--- src/rtl/usb_utm_line_mon.sv ---
// usb_utm_line_mon: deglitches UTM line_state and reports bus reset, suspend, resume and SE1
module usb_utm_line_mon #(
    parameter int FILT_CYCLES    = 4,
    parameter int RESET_CYCLES   = 150,
    parameter int SUSPEND_CYCLES = 180000,
    parameter bit LOW_SPEED      = 1'b0
) (
    input  logic       clk,
    input  logic       rst,
    input  logic [1:0] line_state,
    input  logic [1:0] op_mode,
    output logic [1:0] filt_state,
    output logic       bus_reset,
    output logic       bus_reset_start,
    output logic       suspend,
    output logic       suspend_start,
    output logic       resume,
    output logic       se1_err
);
    localparam int TMR_MAX = (RESET_CYCLES > SUSPEND_CYCLES) ? RESET_CYCLES : SUSPEND_CYCLES;
    localparam int TMR_W   = $clog2(TMR_MAX + 1);
    localparam int STAB_W  = $clog2(FILT_CYCLES + 1);
    localparam logic [1:0] LS_SE0 = 2'b00, LS_J = 2'b01, LS_K = 2'b10, LS_SE1 = 2'b11;
    localparam logic [1:0] OM_DISABLE = 2'b10;
    localparam logic [1:0] ST_ACTIVE = 2'b00, ST_RESET = 2'b01, ST_SUSPEND = 2'b10, ST_RESUME = 2'b11;

    logic [1:0]        ls_in, line_q, state, state_nxt;
    logic [STAB_W-1:0] stab_cnt;
    logic [TMR_W-1:0]  timer;
    logic              same, filt_upd, frozen, se0_held, j_held;

    // LS devices see J/K swapped on the wire; flip them so filt_state is always in device terms
    assign ls_in    = (LOW_SPEED && (line_state[0] ^ line_state[1])) ? ~line_state : line_state;
    assign same     = ls_in == line_q;
    // accept on the edge where the stability count reaches FILT_CYCLES
    assign filt_upd = same && (32'(stab_cnt) >= FILT_CYCLES - 1) && line_q != filt_state;
    assign frozen   = op_mode == OM_DISABLE;
    assign se0_held = filt_state == LS_SE0 && 32'(timer) + 1 >= RESET_CYCLES;
    assign j_held   = filt_state == LS_J && 32'(timer) + 1 >= SUSPEND_CYCLES;
    assign bus_reset = state == ST_RESET;
    assign suspend   = state == ST_SUSPEND;

    // input register, stability counter and filtered line state
    always_ff @(posedge clk) begin
        if (rst) begin
            line_q     <= LS_SE0;
            stab_cnt   <= '0;
            filt_state <= LS_SE0;
            se1_err    <= 1'b0;
        end else begin
            line_q     <= ls_in;
            stab_cnt   <= !same ? '0 : (32'(stab_cnt) < FILT_CYCLES) ? stab_cnt + STAB_W'(1) : stab_cnt;
            filt_state <= filt_upd ? line_q : filt_state;
            se1_err    <= filt_upd && line_q == LS_SE1;
        end
    end

    // saturating age of the current filtered state; held at 0 while timing is disabled
    always_ff @(posedge clk) begin
        if (rst || frozen || filt_upd)
            timer <= '0;
        else if (timer != '1)
            timer <= timer + TMR_W'(1);
    end

    // bus condition state machine; frozen in DISABLE so no transitions or pulses occur
    always_comb begin
        state_nxt = state;
        if (!frozen)
            case (state)
                ST_ACTIVE:  state_nxt = se0_held ? ST_RESET : j_held ? ST_SUSPEND : ST_ACTIVE;
                ST_RESET:   state_nxt = filt_state != LS_SE0 ? ST_ACTIVE : ST_RESET;
                ST_SUSPEND: state_nxt = filt_state == LS_K ? ST_RESUME : se0_held ? ST_RESET : ST_SUSPEND;
                default:    state_nxt = filt_state == LS_J ? ST_ACTIVE : se0_held ? ST_RESET : ST_RESUME;
            endcase
    end

    // state register and entry pulses; one transition per edge keeps pulses mutually exclusive
    always_ff @(posedge clk) begin
        if (rst) begin
            state           <= ST_ACTIVE;
            bus_reset_start <= 1'b0;
            suspend_start   <= 1'b0;
            resume          <= 1'b0;
        end else begin
            state           <= state_nxt;
            bus_reset_start <= state_nxt == ST_RESET && state != ST_RESET;
            suspend_start   <= state_nxt == ST_SUSPEND && state != ST_SUSPEND;
            resume          <= state_nxt == ST_RESUME && state == ST_SUSPEND;
        end
    end
endmodule

--- config.mk ---
export PLATFORM = ihp-sg13g2
export DESIGN_NAME = usb_utm_line_mon
export DESIGN_NICKNAME = d
export VERILOG_FILES = /design/src/rtl/usb_utm_line_mon.sv
export SDC_FILE = /design/constraint.sdc
export NUM_CORES = 1
export LEC_CHECK = 0
export BUFFER_PORTS_ARGS = -buffer_cell sg13g2_buf_2
export CAP_MARGIN = 30
export CORE_MARGIN = 25
export CORE_UTILIZATION = 43
export CTS_CLUSTER_SIZE = 5
export DETAILED_ROUTE_END_ITERATION = 7
export MAX_ROUTING_LAYER = Metal4
export PLACE_DENSITY_LB_ADDON = 0.08
export REMOVE_ABC_BUFFERS = 1
export SYNTH_ARGS = -nofsm -noshare
export SYNTH_HDL_FRONTEND = slang
export SYNTH_SLANG_ARGS = --single-unit
--- constraint.sdc ---
create_clock -name clk -period 1.83 [get_ports clk]
set_clock_uncertainty 0.2 [all_clocks]
set_input_delay 0.4575 -clock clk [delete_from_list [all_inputs] [get_ports clk]]
set_output_delay 0.4575 -clock clk [all_outputs]
set_load 0.03 [all_outputs]
--- ihp-sg13g2_excerpts/config.mk ---
# Excerpt of ihp-sg13g2/config.mk
# The design's config.mk overrides what is set with ?=.
export DONT_USE_CELLS += \
sg13g2_lgcp_1 \
sg13g2_sighold \
sg13g2_slgcp_1 \
sg13g2_dfrbp_2
export MIN_ROUTING_LAYER    ?= Metal2
export MAX_ROUTING_LAYER    ?= Metal5
--- ihp-sg13g2_excerpts/tech.lef ---
# Excerpt of ihp-sg13g2/lef/sg13g2_tech.lef
LAYER Metal2
  TYPE ROUTING ;
  DIRECTION VERTICAL ;
  PITCH 0.48 ;
  WIDTH 0.20 ;
END Metal2
LAYER Metal3
  TYPE ROUTING ;
  DIRECTION HORIZONTAL ;
  PITCH 0.42 ;
  WIDTH 0.20 ;
END Metal3
LAYER Metal4
  TYPE ROUTING ;
  DIRECTION VERTICAL ;
  PITCH 0.48 ;
  WIDTH 0.20 ;
END Metal4
LAYER Metal5
  TYPE ROUTING ;
  DIRECTION HORIZONTAL ;
  PITCH 0.42 ;
  WIDTH 0.20 ;
END Metal5
# Excerpt of ihp-sg13g2/lef/sg13g2_stdcell.lef
SITE CoreSite
  CLASS CORE ;
  SIZE 0.48 BY 3.78 ;
END CoreSite
--- ihp-sg13g2_excerpts/setRC.tcl ---
# Excerpt of ihp-sg13g2/setRC.tcl
# kohm/um and pF/um, for estimates until the routed wires are extracted.
set_layer_rc -layer Metal2 -resistance 2.53519E-03 -capacitance 1.69121E-04
set_layer_rc -layer Metal3 -resistance 1.54329E-03 -capacitance 1.82832E-04
set_layer_rc -layer Metal4 -resistance 6.31424E-04 -capacitance 1.66454E-04
set_layer_rc -layer Metal5 -resistance 6.84051E-04 -capacitance 8.57431E-05
set_wire_rc -signal -resistance 2.07259E-03 -capacitance 1.73072E-04
set_wire_rc -clock -resistance 2.48603E-03 -capacitance 1.44812E-04
--- ihp-sg13g2_excerpts/cells.lib ---
/* An excerpt, not the whole library; the values are those that the flow read. Cells: for some kinds
   of gate, the type with the most total area after synthesis of the first run. Some cells of the
   worst setup path after synthesis of the first run are included. Some of that path's arcs have
   their delay table, with only the index points near the path's slews and loads. Of an arc's
   conditions, only those that set its delay on the path are kept. Other cells, attributes and
   tables are omitted. */
/* ihp-sg13g2/lib/sg13g2_stdcell_typ_1p20V_25C.lib */
library (sg13g2_stdcell_typ_1p20V_25C) {
  delay_model : table_lookup;
  capacitive_load_unit (1,pf);
  leakage_power_unit : "1pW";
  time_unit : "1ns";
  voltage_unit : "1V";
  nom_temperature : 25;
  nom_voltage : 1.2;
  operating_conditions (sg13g2_stdcell_typ_1p20V_25C) {
    process : 1;
    temperature : 25;
    voltage : 1.2;
  }
  lu_table_template (TIMING_DELAY_7x7ds1) {
    variable_1 : input_net_transition;
    variable_2 : total_output_net_capacitance;
  }
  cell (sg13g2_a21oi_1) {
    area : 9.072;
    cell_leakage_power : 114.477;
    pin (Y) {
      direction : "output";
      function : "!((A1*A2)+B1)";
    }
    pin (A1) {
      direction : "input";
      capacitance : 0.00301392;
      rise_capacitance : 0.00298592;
      fall_capacitance : 0.00304192;
    }
    pin (A2) {
      direction : "input";
      capacitance : 0.00304949;
      rise_capacitance : 0.00309582;
      fall_capacitance : 0.00300316;
    }
    pin (B1) {
      direction : "input";
      capacitance : 0.00287829;
      rise_capacitance : 0.0029488;
      fall_capacitance : 0.00280779;
    }
  }
  cell (sg13g2_dfrbpq_1) {
    area : 48.9888;
    cell_leakage_power : 510.516;
    pin (Q) {
      direction : "output";
      function : "IQ";
    }
    pin (CLK) {
      direction : "input";
      capacitance : 0.00276968;
      rise_capacitance : 0.00296935;
      fall_capacitance : 0.00253673;
    }
    pin (D) {
      direction : "input";
      capacitance : 0.00141962;
      rise_capacitance : 0.00140953;
      fall_capacitance : 0.00142972;
    }
    pin (RESET_B) {
      direction : "input";
      capacitance : 0.00508666;
      rise_capacitance : 0.00509659;
      fall_capacitance : 0.00507838;
    }
    ff (IQ,IQN) {
      clear : "RESET_B'";
      clocked_on : "CLK";
      next_state : "D";
    }
  }
  cell (sg13g2_nand3_1) {
    area : 9.072;
    pin (Y) {
      direction : "output";
      function : "!(A*B*C)";
      timing () {
        related_pin : "C";
        timing_sense : negative_unate;
        timing_type : combinational;
        cell_rise (TIMING_DELAY_7x7ds1) {
          index_1 ("0.0186, 0.0966");
          index_2 ("0.001, 0.0234");
          values ( \
            "0.0313866, 0.0958941", \
            "0.0617536, 0.139592" \
          );
        }
      }
    }
    pin (A) {
      direction : "input";
      capacitance : 0.00287977;
      rise_capacitance : 0.00291574;
      fall_capacitance : 0.0028438;
    }
    pin (B) {
      direction : "input";
      capacitance : 0.00300949;
      rise_capacitance : 0.00311491;
      fall_capacitance : 0.00290407;
    }
    pin (C) {
      direction : "input";
      capacitance : 0.00297917;
      rise_capacitance : 0.00310025;
      fall_capacitance : 0.00285809;
    }
  }
  cell (sg13g2_nor2_1) {
    area : 7.2576;
    cell_leakage_power : 82.9235;
    pin (Y) {
      direction : "output";
      function : "!(A+B)";
      timing () {
        related_pin : "A";
        timing_sense : negative_unate;
        timing_type : combinational;
        cell_fall (TIMING_DELAY_7x7ds1) {
          index_1 ("0.0966, 0.174");
          index_2 ("0.001, 0.0234");
          values ( \
            "0.0514367, 0.123247", \
            "0.0665129, 0.158645" \
          );
        }
      }
    }
    pin (A) {
      direction : "input";
      capacitance : 0.00304068;
      rise_capacitance : 0.00301218;
      fall_capacitance : 0.00306918;
    }
    pin (B) {
      direction : "input";
      capacitance : 0.00291906;
      rise_capacitance : 0.00299277;
      fall_capacitance : 0.00284534;
    }
  }
  cell (sg13g2_or3_1) {
    area : 12.7008;
    pin (X) {
      direction : "output";
      function : "(A+B+C)";
      timing () {
        related_pin : "A";
        timing_sense : positive_unate;
        timing_type : combinational;
        cell_fall (TIMING_DELAY_7x7ds1) {
          index_1 ("0.0186, 0.0966");
          index_2 ("0.001, 0.0234");
          values ( \
            "0.132965, 0.207909", \
            "0.159973, 0.235072" \
          );
        }
      }
    }
    pin (A) {
      direction : "input";
      capacitance : 0.00259423;
      rise_capacitance : 0.00260481;
      fall_capacitance : 0.00258366;
    }
    pin (B) {
      direction : "input";
      capacitance : 0.00252763;
      rise_capacitance : 0.00256438;
      fall_capacitance : 0.00249088;
    }
    pin (C) {
      direction : "input";
      capacitance : 0.00240308;
      rise_capacitance : 0.00249939;
      fall_capacitance : 0.00230678;
    }
  }
  cell (sg13g2_xor2_1) {
    area : 14.5152;
    pin (X) {
      direction : "output";
      function : "(A^B)";
      timing () {
        related_pin : "B";
        timing_sense : positive_unate;
        timing_type : combinational;
        when : "!A";
        cell_fall (TIMING_DELAY_7x7ds1) {
          index_1 ("0.0186, 0.0966");
          index_2 ("0.001, 0.0234");
          values ( \
            "0.0809645, 0.141876", \
            "0.112178, 0.174534" \
          );
        }
      }
    }
    pin (A) {
      direction : "input";
      capacitance : 0.00574527;
      rise_capacitance : 0.00581365;
      fall_capacitance : 0.00567688;
    }
    pin (B) {
      direction : "input";
      capacitance : 0.00513561;
      rise_capacitance : 0.00521677;
      fall_capacitance : 0.00505445;
    }
  }
}
Word level (Yosys, flattened, before mapping)
Cells that the tools add are included.

word-level totals
  bits in registers = 31
  output and inout bits = 8

cells by class
  add/sub/neg operators = 3
  order comparisons = 4
  equality and inequality tests = 14
  muxes and demuxes = 9
  bitwise operators = 1
  reductions and logical operators = 14

operators with widths
  operator                 count
  $ge A32 B8 Y1 const B    1
  $add A18 B1 Y19 const B  1
  $ge A19 B18 Y1 const B   1
  $add A18 B1 Y18 const B  1
  $ne A18 B18 Y1 const B   1
  $mux W2                  7
  $eq A2 B2 Y1 const B     6
  $logic_and A1 B1 Y1      8
  $eq A2 B1 Y1 const B     3
  $pmux W2 S3              1
  $logic_not A2 Y1         2
  $add A3 B1 Y3 const B    1
  $ge A3 B2 Y1 const B     1
  $lt A3 B3 Y1 const B     1
  $eq A2 B2 Y1             1
  $logic_or A1 B1 Y1       2
  $ne A2 B1 Y1 const B     1
  $ne A2 B2 Y1             1
  $ne A2 B2 Y1 const B     1
  $reduce_bool A2 Y1       1
  $reduce_or A2 Y1         1
  $mux W1                  1
  $not A1 Y1               1

Depth between registers and ports, before layout
Gate-level depths: netlist of the first run.

  depth in word-level cells = 9
  depth in mapped cells = 7
  mapped depth without buffers = 5

Least setup slack after synthesis of the first run
Ideal clock, no wire load.

  kind = input to register
  start = in line_state[1]
  end = reg timer[11]
  setup time = 0.124 ns
  arrival = 1.158 ns
  required time = 1.506 ns
  setup slack = 0.349 ns
  stages on the path = 6
  path buffers = 2
  cells stage by stage = xor2_1 > or3_1 > nand3_1 > buf_1 > buf_1 > nor2_1

between the ends
  word-level cells in the longest chain between the ends = 4

ends and longest elaborated chain
  element                            line  RTL
  from (decl)                        10    input logic [1:0] line_state,
  $eq A2 B2 Y1                       34    assign same = ls_in == line_q;
  $logic_and A1 B1 Y1 (2 in series)  36    assign filt_upd = same && (32'(stab_cnt) >= FILT_CYCLES - 1) && line_q != filt_state;
  $logic_or A1 B1 Y1                 60    if (rst || frozen || filt_upd)
  to (signal assigned)               63    timer <= timer + TMR_W'(1);
  to (decl)                          29    logic [TMR_W-1:0] timer;

Every way passes these cells.
A chain may end at the register's enable or synchronous reset.

Worst setup path after layout of the first run
  start = reg timer[1]
  end = reg timer[5]

between the ends
  word-level cells in the longest chain between the ends = 1
  elaborated cells between the ends (all ways) = 2
  classes of those cells = add/sub (1); eq/ne (1)

ends and longest elaborated chain
  element                                            line
  $add A18 B1 Y18 or $ne A18 B18 Y1 (tied branches)  63, 62

Parallel ways exist; a longest one is shown, timed or not.

The excerpt's cells in the synthesized netlist of the first run
cells by type
  cell type                      count  total area (µm²)
  dfrbpq_1                       31     1518.7
  a21oi_1                        14     127.0
  nor2_1                         16     116.1
  xor2_1                         8      116.1
  nand3_1                        8      72.6
  or3_1                          4      50.8
  types not in the excerpt (22)  89     907.2
  total                          170    2908.5

Slew, load and delay along the worst setup path after synthesis of the first run
Ideal clock, no wire load.

launch
  kind = input to register
  input arrival = 0.4575 ns

arc by arc
  cell type  arc     transitions   slew at the input (ns)  fanout  load capacitance (pF)  arc delay (ns)  arrival at the output (ns)
  xor2_1     B to X  fall to fall  0.0000                  2       0.0051                 0.0845          0.5420
  or3_1      A to X  fall to fall  0.0558                  4       0.0159                 0.1957          0.7378
  nand3_1    C to Y  fall to rise  0.0728                  1       0.0023                 0.0568          0.7945
  buf_1      A to X  rise to rise  0.0400                  9       0.0260                 0.1320          0.9265
  buf_1      A to X  rise to rise  0.1144                  10      0.0297                 0.1717          1.0982
  nor2_1     A to Y  rise to fall  0.1294                  1       0.0014                 0.0594          1.1576

end of the path
  arrival = 1.1576 ns
  required time = 1.5063 ns
  setup slack = 0.3487 ns

==> results of run 1 <==
==> layer usage <==
layer / vias up / wire, microns / share of wire (%)
Metal1: 709 / - / -
Metal2: 594 / 2500 / 52
Metal3: 27 / 2220 / 46
Metal4: 0 / 129 / 2.7
Metal5: - / 0 / 0
==> registers in the layout, indices dropped and copies added, names as in the netlist <==
name and count:
filt_state 2, se1_err 1, resume 1, state 2, suspend_start 1, line_q 2
bus_reset_start 1, timer 18, stab_cnt 3
==> path summary, 6_finish.rpt <==
| kind | to | from |
|---|---|---|
| setup / recovery | timer[5] | timer[1] |
| hold / removal | stab_cnt[0] | stab_cnt[0] |
| setup reg to reg | timer[5] | timer[1] |
| hold reg to reg | stab_cnt[0] | stab_cnt[0] |
==> cells in the mapped netlist (all sizes together) <==
| master | n | area share [%] |
|---|---|---|
| a221oi | 3 | 1.5 |
| and4 | 5 | 2.5 |
| nor3 | 12 | 4.0 |
| nor2 | 16 | 4.0 |
| and2 | 4 | 1.2 |
| nand2 | 10 | 2.5 |
| dfrbpq | 31 | 52 |
| tiehi | 1 | 0.25 |
| nand2b | 3 | 0.94 |
| mux2 | 2 | 1.2 |
| xor2 | 8 | 4.0 |
| inv | 7 | 1.3 |
| a21o | 2 | 0.87 |
| and3 | 3 | 1.3 |
| nand4 | 3 | 1.1 |
| or3 | 4 | 1.7 |
| o21ai | 7 | 2.2 |
| buf | 4 | 1.2 |
| nand3 | 8 | 2.5 |
| nor2b | 9 | 2.8 |
| or2 | 1 | 0.31 |
| a21oi | 14 | 4.4 |
| xnor2 | 5 | 2.5 |
| nor4 | 8 | 3.4 |
==> cell usage in the layout, fill, tap and decap left out, types with 4 or more instances in the layout <==
cell type / synthesis / final
dfrbpq_1: 31 / 31
tiehi: 1 / 31
nor2_1: 16 / 16
buf_2: 0 / 15
a21oi_1: 14 / 14
nor3_1: 11 / 11
nand2_1: 10 / 10
nor2b_1: 9 / 9
buf_4: 1 / 9
inv_1: 7 / 8
nand3_1: 8 / 8
xor2_1: 8 / 8
nor4_1: 7 / 7
o21ai_1: 7 / 7
xnor2_1: 5 / 5
and4_1: 5 / 5
buf_1: 3 / 5
or3_1: 4 / 4
and2_1: 4 / 4
==> worst max-delay path, cell delays in order, from the launching register on <==
cell and delay [ns]:
dfrbpq_1 0.24, nand4_1 0.26, nor3_2 0.19, and4_1 0.24, nand3_1 0.12, buf_1 0.15
a21oi_1 0.09
==> layout make-up <==
class / instances / area [sq um]
repair buffers: 20 / 172
tie cells: 31 / 225
clock inverters: 1 / 5.44
multi-input cells: 127 / 1310
fillers: 400 / 3080
clock buffers: 9 / 131
flip-flops and latches: 31 / 1520
inverters: 7 / 38.1
==> kinds of logic after synthesis <==
logic type	count (synthesis)	share of synthesized area (%)
AOI/OAI and AO/OA	26	8.92
muxes	2	1.25
and+or+nand+nor	86	28.3
DFF	31	52.2
xor gates and xnor gates	13	6.49
buffers and inverters	11	2.56
other	1	0.250
==> per-stage QoR <==
stage                     setup slack [ns]  hold WS, ns  instances  area [sq um]  utilization (%)
after floorplan                      0.241       0.0848        196          3090                -
after CTS                            0.224        0.117        226          3400             52.5
after global placement               0.221       0.0954        216          3260             50.4
after global routing                0.0568        0.137        226          3400             52.5
final                                0.212        0.114        226          3400             52.5
after detailed placement             0.192        0.107        216          3260             50.4
==> power breakdown <==
| part | switching [uW] | internal [uW] | total, uW |
|---|---|---|---|
| logic | 22.7 | 13.2 | 35.9 |
| registers | 5.95 | 924 | 930 |
| clock network | 156 | 181 | 337 |
==> flow_summary.json, run 1 <==
{
  "ant_nets": 0,
  "fin_tns_setup_ns": 0,
  "layout.nets": 233,
  "post_synth.cell_area_avg_sq_um": 17.1,
  "power_density_mw_per_mm2": 383,
  "clk-insertion-delay-late_ns": 0.22,
  "vdd.ir_drop.worst_uv": 1750,
  "num_tap_cells": 0,
  "globalRouteOverflowTotal": 0,
  "worst_hold_path_type": "flop to flop",
  "syn_to_final_growth_pct": 16.8,
  "tritoncts_num_sinks": 31,
  "cts_root_buf": "buf_4",
  "globalRoutemetal4Util_pct": 0.184,
  "grt_first_pass_wirelength_microns": 8000,
  "cell_area_synth_sq_mm": 0.00291,
  "crit_path_end_kind": "flop",
  "power.static_leakage_uw": 0.200,
  "cts_tree": "done",
  "h_tree_lvl_count": 3,
  "top_usage_layer": "Metal2",
  "worst_setup_path_start_kind": "flop",
  "ios": 14,
  "maxcap_violations": 0,
  "grt_setup_unrepaired": "false",
  "post_cts_resize_count": 0,
  "path_clk_slew_ns": 0.04,
  "total_die_area_sq_mm": 0.0175,
  "post_route_cells_drive_above_1_share_pct": 11.9,
  "detail_route.drc_violations": 0,
  "grt_usage_pct": 5.69,
  "tightest_slew_ns": 0.345,
  "fin_crit_sh_pct": 88.4,
  "rr_worst_depth": 6,
  "setup.worst_path.class": "flop to flop",
  "worstPathRequired_ns": 1.72,
  "port_buffers": 13,
  "synth.yosys.seq_area_share_pct": 52.2,
  "via_count_of_the_first_global_routing_pass": 1377,
  "detailedRoute.firstIterationViolations": 89,
  "drv_fanout": 0,
  "setup_viol": 0,
  "max_clock_freq_mhz": 618,
  "core_region_area_sq_mm": 0.00648,
  "status": "complete, no violations",
  "yosys_warns": 1,
  "gpl.final_weighted_congestion": 0.633,
  "report.final.hold_viol_count": 0,
  "totalWireLength_microns": 4850,
  "grt.metal2_usage_pct": 10.1,
  "timing.max_slew.rel_slack_pct": 86.2,
  "final_max_slew_viol_count": 0,
  "drtPass1Iterations": 4,
  "totalPowerFinal_uw": 1300,
  "synth.distinct_cells": 28,
  "synthesis.instances": 170,
  "synth.ff_latch_count": 31,
  "groute.layer.metal3.usage_pct": 6.55,
  "worst-r2r-setup-slack_ns": 0.21,
  "detailed_place_hpwl_microns": 3800,
  "die_w_microns": 132,
  "initial_core_utilization_pct": 44.9,
  "crit_path_max_fanout": 6,
  "grt_start_max_net_pins": 9,
  "cts_post_setup_buffers_inserted": 0,
  "vias_after_detailed_routing": 1330,
  "cp_data_arrival_time_ns": 1.51,
  "vias_per_cell": 5.88,
  "cts_hold_buffers": 0,
  "rows": 21,
  "number_of_buffers_inserted_during_clock_tree_synthesis": 9,
  "fp.dieH_microns": 132,
  "antenna_violations_before_repair": 0,
  "ctsLongestPathBuffers": 2,
  "average_wire_length_per_cell_after_detail_routing_microns": 21.4,
  "hold_depth": 2,
  "n_antenna_cell": 0,
  "finalCriticalPeriod_ns": 1.62
}
Note: power is estimated with default switching activity, not from simulation.
==> run 2, diff against run 1 <==
--- a/config.mk
+++ b/config.mk
@@ -8,7 +8,7 @@
 export BUFFER_PORTS_ARGS = -buffer_cell sg13g2_buf_2
 export CAP_MARGIN = 30
 export CORE_MARGIN = 25
-export CORE_UTILIZATION = 43
+export CORE_UTILIZATION = 41
 export CTS_CLUSTER_SIZE = 5
 export DETAILED_ROUTE_END_ITERATION = 7
 export MAX_ROUTING_LAYER = Metal4
==> constraint.sdc (replaced) <==
create_clock -name clk -period 1.3 [get_ports clk]
set_clock_uncertainty 0.2 [all_clocks]
set_input_delay 0.325 -clock clk [delete_from_list [all_inputs] [get_ports clk]]
set_output_delay 0.325 -clock clk [all_outputs]
set_load 0.03 [all_outputs]
==> run 2 against run 1 <==
The flow now finishes with violations (negative setup slack). Utilization grew 8.2 points. Maximum frequency grew 18%. Sequential power up 41%.
==> flow_summary.json, run 2 (synthesis gave the netlist of run 1 again) <==
{
  "largest_reg_flops": 18,
  "detail_route.drc_violations": 0,
  "holdWs_ns": 0.0698,
  "timing.final.ws_setup_ns": -0.0739,
  "status": "finished with violations",
  "critical-path-slowest-cell": "dfrbpq_1",
  "top_layer_used": "Metal4",
  "ctsLongestPathBuffers": 2,
  "ant_nets": 0,
  "instances_no_fill": 283,
  "setup.worst_path.class": "flop to flop",
  "maxcap_violations": 0,
  "critical_path.reg2reg.endpoint": "timer[11]",
  "via_count_of_the_first_global_routing_pass": 1523,
  "syn_to_final_growth_pct": 38.2,
  "largest_register": "timer",
  "fp.dieH_microns": 134,
  "crit_path_max_fanout": 8,
  "vias_per_cell": 5.40,
  "h_tree_lvl_count": 3,
  "grt_setup_unrepaired": "true",
  "core_region_area_sq_mm": 0.00663,
  "rows": 21,
  "path_clk_slew_ns": 0.04,
  "tritoncts_num_sinks": 31,
  "grt_start_max_net_pins": 9,
  "fin_crit_sh_pct": 106,
  "worst_hold_path_type": "input port to flop",
  "tightest_slew_ns": 0.244,
  "worst_setup_path_start_kind": "flop",
  "globalRouteOverflowTotal": 0,
  "initial_core_utilization_pct": 43.9,
  "grt_usage_pct": 6.43,
  "number_of_buffers_inserted_during_clock_tree_synthesis": 9,
  "antenna_violations_before_repair": 0,
  "numPlacedInstances": 262,
  "route.metal3.wl_microns": 2060,
  "reg2reg_from": "timer[2]",
  "max_clock_freq_mhz": 728,
  "grt_first_pass_wirelength_microns": 9190,
  "cp_common_cell": "buf_1",
  "vdd.ir_drop.worst_uv": 5840,
  "port_buffers": 13,
  "power.static_leakage_uw": 0.181,
  "post_route_cells_drive_above_1_share_pct": 25.1,
  "commonest_non_fill_non_tap_cell_in_the_layout": "buf_1",
  "layout.nets": 290,
  "timing.critical_path.slowest_cell_delay_ns": 0.18,
  "num_tap_cells": 0,
  "fin_tns_setup_ns": -0.929,
  "timing.max_slew.rel_slack_pct": 90.3,
  "top_regs": "timer: 18 flops, stab_cnt: 3 flops",
  "critPathCapture": "timer[11]",
  "cts_root_buf": "buf_4",
  "ios": 14,
  "failed_checks": "negative setup slack",
  "detailedRoute.firstIterationViolations": 103,
  "average_wire_length_per_cell_after_detail_routing_microns": 19.8,
  "final_max_slew_viol_count": 0,
  "drv_fanout": 0,
  "n_antenna_cell": 0,
  "drtPass1Iterations": 5,
  "worst-r2r-setup-slack_ns": -0.07,
  "detailroute.wirelength.metal4_microns": 111,
  "clk-insertion-delay-late_ns": 0.22,
  "worstPathCellList": "nand4_1 -> buf_2 -> nor3_2 -> buf_1 -> buf_8 -> nand3_1 -> buf_1 -> a21oi_2 -> nor2_2",
  "gpl.final_weighted_congestion": 0.595,
  "finalCriticalPeriod_ns": 1.37,
  "cp_data_arrival_time_ns": 1.28,
  "setup.worst_path.start": "timer[2]",
  "detailed_place_hpwl_microns": 4160,
  "setup_viol": 21,
  "worstPathRequired_ns": 1.21,
  "cts_tree": "done",
  "power_density_mw_per_mm2": 462,
  "vias_after_detailed_routing": 1527,
  "cts_hold_buffers": 0,
  "total_die_area_sq_mm": 0.0180,
  "crit_path_end_kind": "flop",
  "most-common-layout-cells": "buf_1 (46), tiehi (31), buf_2 (24)",
  "report.final.hold_viol_count": 0,
  "die_w_microns": 134,
  "rr_worst_depth": 9,
  "totalWireLength_microns": 5620,
  "route.layer.metal2.wl_microns": 3440
}
## run 2: cell types whose count changed in the layout (fill, tap and decap cells not counted), moves of 5 or more
cell	before	now
dfrbpq_1	31	23
buf_1	5	46
dfrbpq_2	0	8
a21oi_2	0	10
buf_4	9	14
a21oi_1	14	4
buf_2	15	24
## run 2: power breakdown
group | internal (uW) | total (uW) | switching [uW]
sequential | 1300 | 1310 | 4.79
combinational | 34.5 | 77.5 | 43.0
clock | 255 | 474 | 219
## run 2: worst min path at each step
stage | from | to | slack (ns) | cells after the start
6_report | rst | state[0] | 0.07 | 2
3_5_place_dp | stab_cnt[0] | stab_cnt[0] | 0.10 | 2
3_3_place_gp | stab_cnt[0] | stab_cnt[0] | 0.1 | 2
4_1_cts | rst | state[0] | 0.06 | 2
5_1_grt | rst | state[0] | 0.06 | 2
2_1_floorplan | stab_cnt[0] | stab_cnt[0] | 0.08 | 2
## run 2: repair_timing
| item | 4_1_cts | 5_1_grt |
|---|---|---|
| resized for setup | 23 | 18 |
| setup buffers | 10 | 3 |
| endpoints found under the hold margin | 0 | 0 |
| pin swaps | 18 | 11 |
| endpoints found under the setup margin | 21 | 27 |
## run 2: worst max-delay path: cells and delay by family, from the launching register on
family,cells,cell delay (ns)
simple gates,4,0.38
compound gates,1,0.07
flops,1,0.18
buf+inv,4,0.43
## run 2: final cells by class
type                       count  area, sq um
tie                           31          225
multi-input combinational    127         1410
timing repair buffer          77          671
clock inverter                 1         5.44
sequential                    31         1530
inverter                       7         39.9
fill                         364         2610
clock buffer                   9          131
## run 2: metrics by stage
step / worst slack (ns) / total power, uW / util [%] / cell area (sq um)
finish: -0.0739 / 1860 / 60.6 / 4020
global route: -0.191 / 1930 / 60.6 / 4020
CTS: -0.0485 / 1870 / 59.5 / 3950
detailed placement: -0.113 / 1390 / 54.8 / 3630
global placement: -0.0770 / 1390 / 54.8 / 3630
floorplan: -0.289 / 1350 / - / 3090
## run 2: routing by layer
metal   vias up  global-route usage (%)
Metal1      824                       -
Metal2      673                    13.1
Metal3       30                    6.26
Metal4        0                       0
Metal5        -                       -
==> run 3, diff against run 2 <==
--- a/config.mk
+++ b/config.mk
@@ -5,14 +5,14 @@
 export SDC_FILE = /design/constraint.sdc
 export NUM_CORES = 1
 export LEC_CHECK = 0
-export BUFFER_PORTS_ARGS = -buffer_cell sg13g2_buf_2
 export CAP_MARGIN = 30
 export CORE_MARGIN = 25
 export CORE_UTILIZATION = 41
 export CTS_CLUSTER_SIZE = 5
 export DETAILED_ROUTE_END_ITERATION = 7
+export DONT_BUFFER_PORTS = 1
 export MAX_ROUTING_LAYER = Metal4
-export PLACE_DENSITY_LB_ADDON = 0.08
+export PLACE_DENSITY = 0.58
 export REMOVE_ABC_BUFFERS = 1
 export SYNTH_ARGS = -nofsm -noshare
 export SYNTH_HDL_FRONTEND = slang
==> constraint.sdc (replaced) <==
create_clock -name clk -period 1.25 [get_ports clk]
set_clock_uncertainty 0.2 [all_clocks]
set_input_delay 0.3125 -clock clk [delete_from_list [all_inputs] [get_ports clk]]
set_output_delay 0.3125 -clock clk [all_outputs]
set_load 0.03 [all_outputs]
==> run 3 against run 2 <==
The run ends with negative hold slack, negative setup slack unresolved. Non-clock buffer count fell by 1. Combinational power rose by 1%. Cell area rose by 2.4%. Sequential power rose by 4%. First-iteration DRC count fell by 27%. Register-to-register slack got worse by 0.11 ns. Worst setup slack got worse by 0.11 ns. Sequential cell count did not move. Die area did not move. Hold slack got worse by 0.12 ns. Clock-buffer cell count did not move. Utilization rose by 1.5 points. Critical endpoint is now bus_reset_start.
==> flow_summary.json, run 3 (synthesis gave the netlist of run 1 again) <==
{
  "status": "finished with violations",
  "failed_checks": "negative hold slack, negative setup slack",
  "timing.critical_path.slowest_cell_delay_ns": 0.23,
  "final_max_slew_viol_count": 0,
  "via_count_of_the_first_global_routing_pass": 1513,
  "commonest_non_fill_non_tap_cell_in_the_layout": "buf_1",
  "finalCriticalPeriod_ns": 1.44,
  "syn_to_final_growth_pct": 41.5,
  "numPlacedInstances": 247,
  "holdWs_ns": -0.0502,
  "top_regs": "timer: 18 flops, stab_cnt: 3 flops",
  "antenna_violations_before_repair": 0,
  "instances_no_fill": 282,
  "num_tap_cells": 0,
  "average_wire_length_per_cell_after_detail_routing_microns": 19.6,
  "detail_route.drc_violations": 0,
  "n_antenna_cell": 0,
  "number_of_buffers_inserted_during_clock_tree_synthesis": 9,
  "total_die_area_sq_mm": 0.0180,
  "core_region_area_sq_mm": 0.00663,
  "largest_register": "timer",
  "power_density_mw_per_mm2": 467,
  "fin_tns_setup_ns": -1.84,
  "crit_path_max_fanout": 3,
  "grt_setup_unrepaired": "true",
  "die_w_microns": 134,
  "most-common-layout-cells": "buf_1 (49), tiehi (31), dfrbpq_1 (23)",
  "h_tree_lvl_count": 3,
  "grt_usage_pct": 6.08,
  "report.final.hold_viol_count": 5,
  "largest_reg_flops": 18,
  "fp.dieH_microns": 134,
  "detailedRoute.firstIterationViolations": 75,
  "power.static_leakage_uw": 0.175,
  "cts_tree": "done",
  "dpl_cell_area_sq_mm": 0.00351,
  "fin_area_sq_mm": 0.00412,
  "ant_nets": 0,
  "timing.max_slew.rel_slack_pct": 90.6,
  "vdd.ir_drop.worst_uv": 4100,
  "rows": 21,
  "worstPathCellList": "buf_2 -> o21ai_1 -> a221oi_1 -> buf_1 -> nor4_2 -> a221oi_1 -> buf_1 -> and4_1",
  "grt_start_max_net_pins": 10,
  "path_clk_slew_ns": 0.03,
  "fin_crit_sh_pct": 115,
  "cts_root_buf": "buf_4",
  "drv_fanout": 0,
  "worstPathRequired_ns": 1.15,
  "tightest_slew_ns": 0.236,
  "ios": 14,
  "ctsLongestPathBuffers": 2,
  "tritoncts_num_sinks": 31,
  "cts_hold_buffers": 2,
  "cp_data_arrival_time_ns": 1.33,
  "max_clock_freq_mhz": 696,
  "totalPowerFinal_uw": 1920,
  "clk-insertion-delay-late_ns": 0.22,
  "post_route_cells_drive_above_1_share_pct": 26.6,
  "worst_setup_path_start_kind": "flop",
  "drtPass1Iterations": 4,
  "maxcap_violations": 0,
  "setup.worst_path.class": "flop to flop",
  "globalRouteOverflowTotal": 0,
  "timing.final.ws_setup_ns": -0.188,
  "port_buffers": 0,
  "initial_core_utilization_pct": 43.9,
  "totalWireLength_microns": 5530,
  "layout.nets": 289,
  "vias_after_detailed_routing": 1526,
  "critical-path-slowest-cell": "a221oi_1",
  "setup_viol": 22,
  "worst_hold_path_type": "input port to flop",
  "detailed_place_hpwl_microns": 3820,
  "grt_first_pass_wirelength_microns": 8740,
  "gpl.final_weighted_congestion": 0.596,
  "vias_per_cell": 5.41,
  "crit_path_end_kind": "flop"
}
## run 3: cell types whose count changed in the layout (fill, tap and decap cells not counted), moves of 3 or more
cell	previous run	this run
buf_1	46	49
buf_2	24	19
buf_4	14	11
nor4_1	6	1
nor4_2	2	7
## run 3: area by class of cell
| type | instances | area [sq um] |
|---|---|---|
| fillers | 364 | 2510 |
| flip-flops and latches | 31 | 1530 |
| multi-input cells | 127 | 1500 |
| repair buffers | 76 | 684 |
| tie cells | 31 | 225 |
| clock buffers | 9 | 131 |
| inverters | 7 | 43.5 |
| clock inverters | 1 | 5.44 |
## run 3: worst paths after layout
path / depth (start not counted) / to / slack (ns) / start
setup / recovery: 8 / bus_reset_start / -0.19 / timer[0]
hold / removal: 1 / state[0] / -0.05 / rst
setup reg to reg: 8 / bus_reset_start / -0.19 / timer[0]
hold reg to reg: 2 / stab_cnt[0] / 0.12 / stab_cnt[0]
## run 3: worst max-delay path, delay by kind of cell (launching register included)
kind | cells | cell delay (ns)
AO/OA/AOI/OAI | 3 | 0.42
buffers and inverters | 3 | 0.35
flip-flops | 1 | 0.19
AND/OR/NAND/NOR | 2 | 0.17
## run 3: routing by layer
metal	global-route usage, %	up-vias	routed length (microns)
Metal5	-	-	0
Metal1	-	821	-
Metal4	0	0	187
Metal3	6.69	34	2250
Metal2	11.4	671	3090
## run 3: power breakdown
group	internal, uW	switching (uW)	total [uW]
clock network	265	220	485
logic	36.6	41.9	78.6
registers	1360	4.77	1360
total	1660	267	1920
## run 3: repair_timing
item / 4_1_cts / 5_1_grt
pin swaps: 20 / 28
endpoints found under the setup margin: 24 / 28
gates resized for setup: 29 / 29
endpoints found under the hold margin: 7 / 5
setup buffers: 11 / 13
## run 3: per-stage QoR
step	worst slack [ns]	utilization, %
3_3_place_gp	-0.159	52.9
4_1_cts	-0.112	58.7
2_1_floorplan	-0.339	-
3_5_place_dp	-0.148	52.9
6_report	-0.188	62.1
5_1_grt	-0.256	62.1
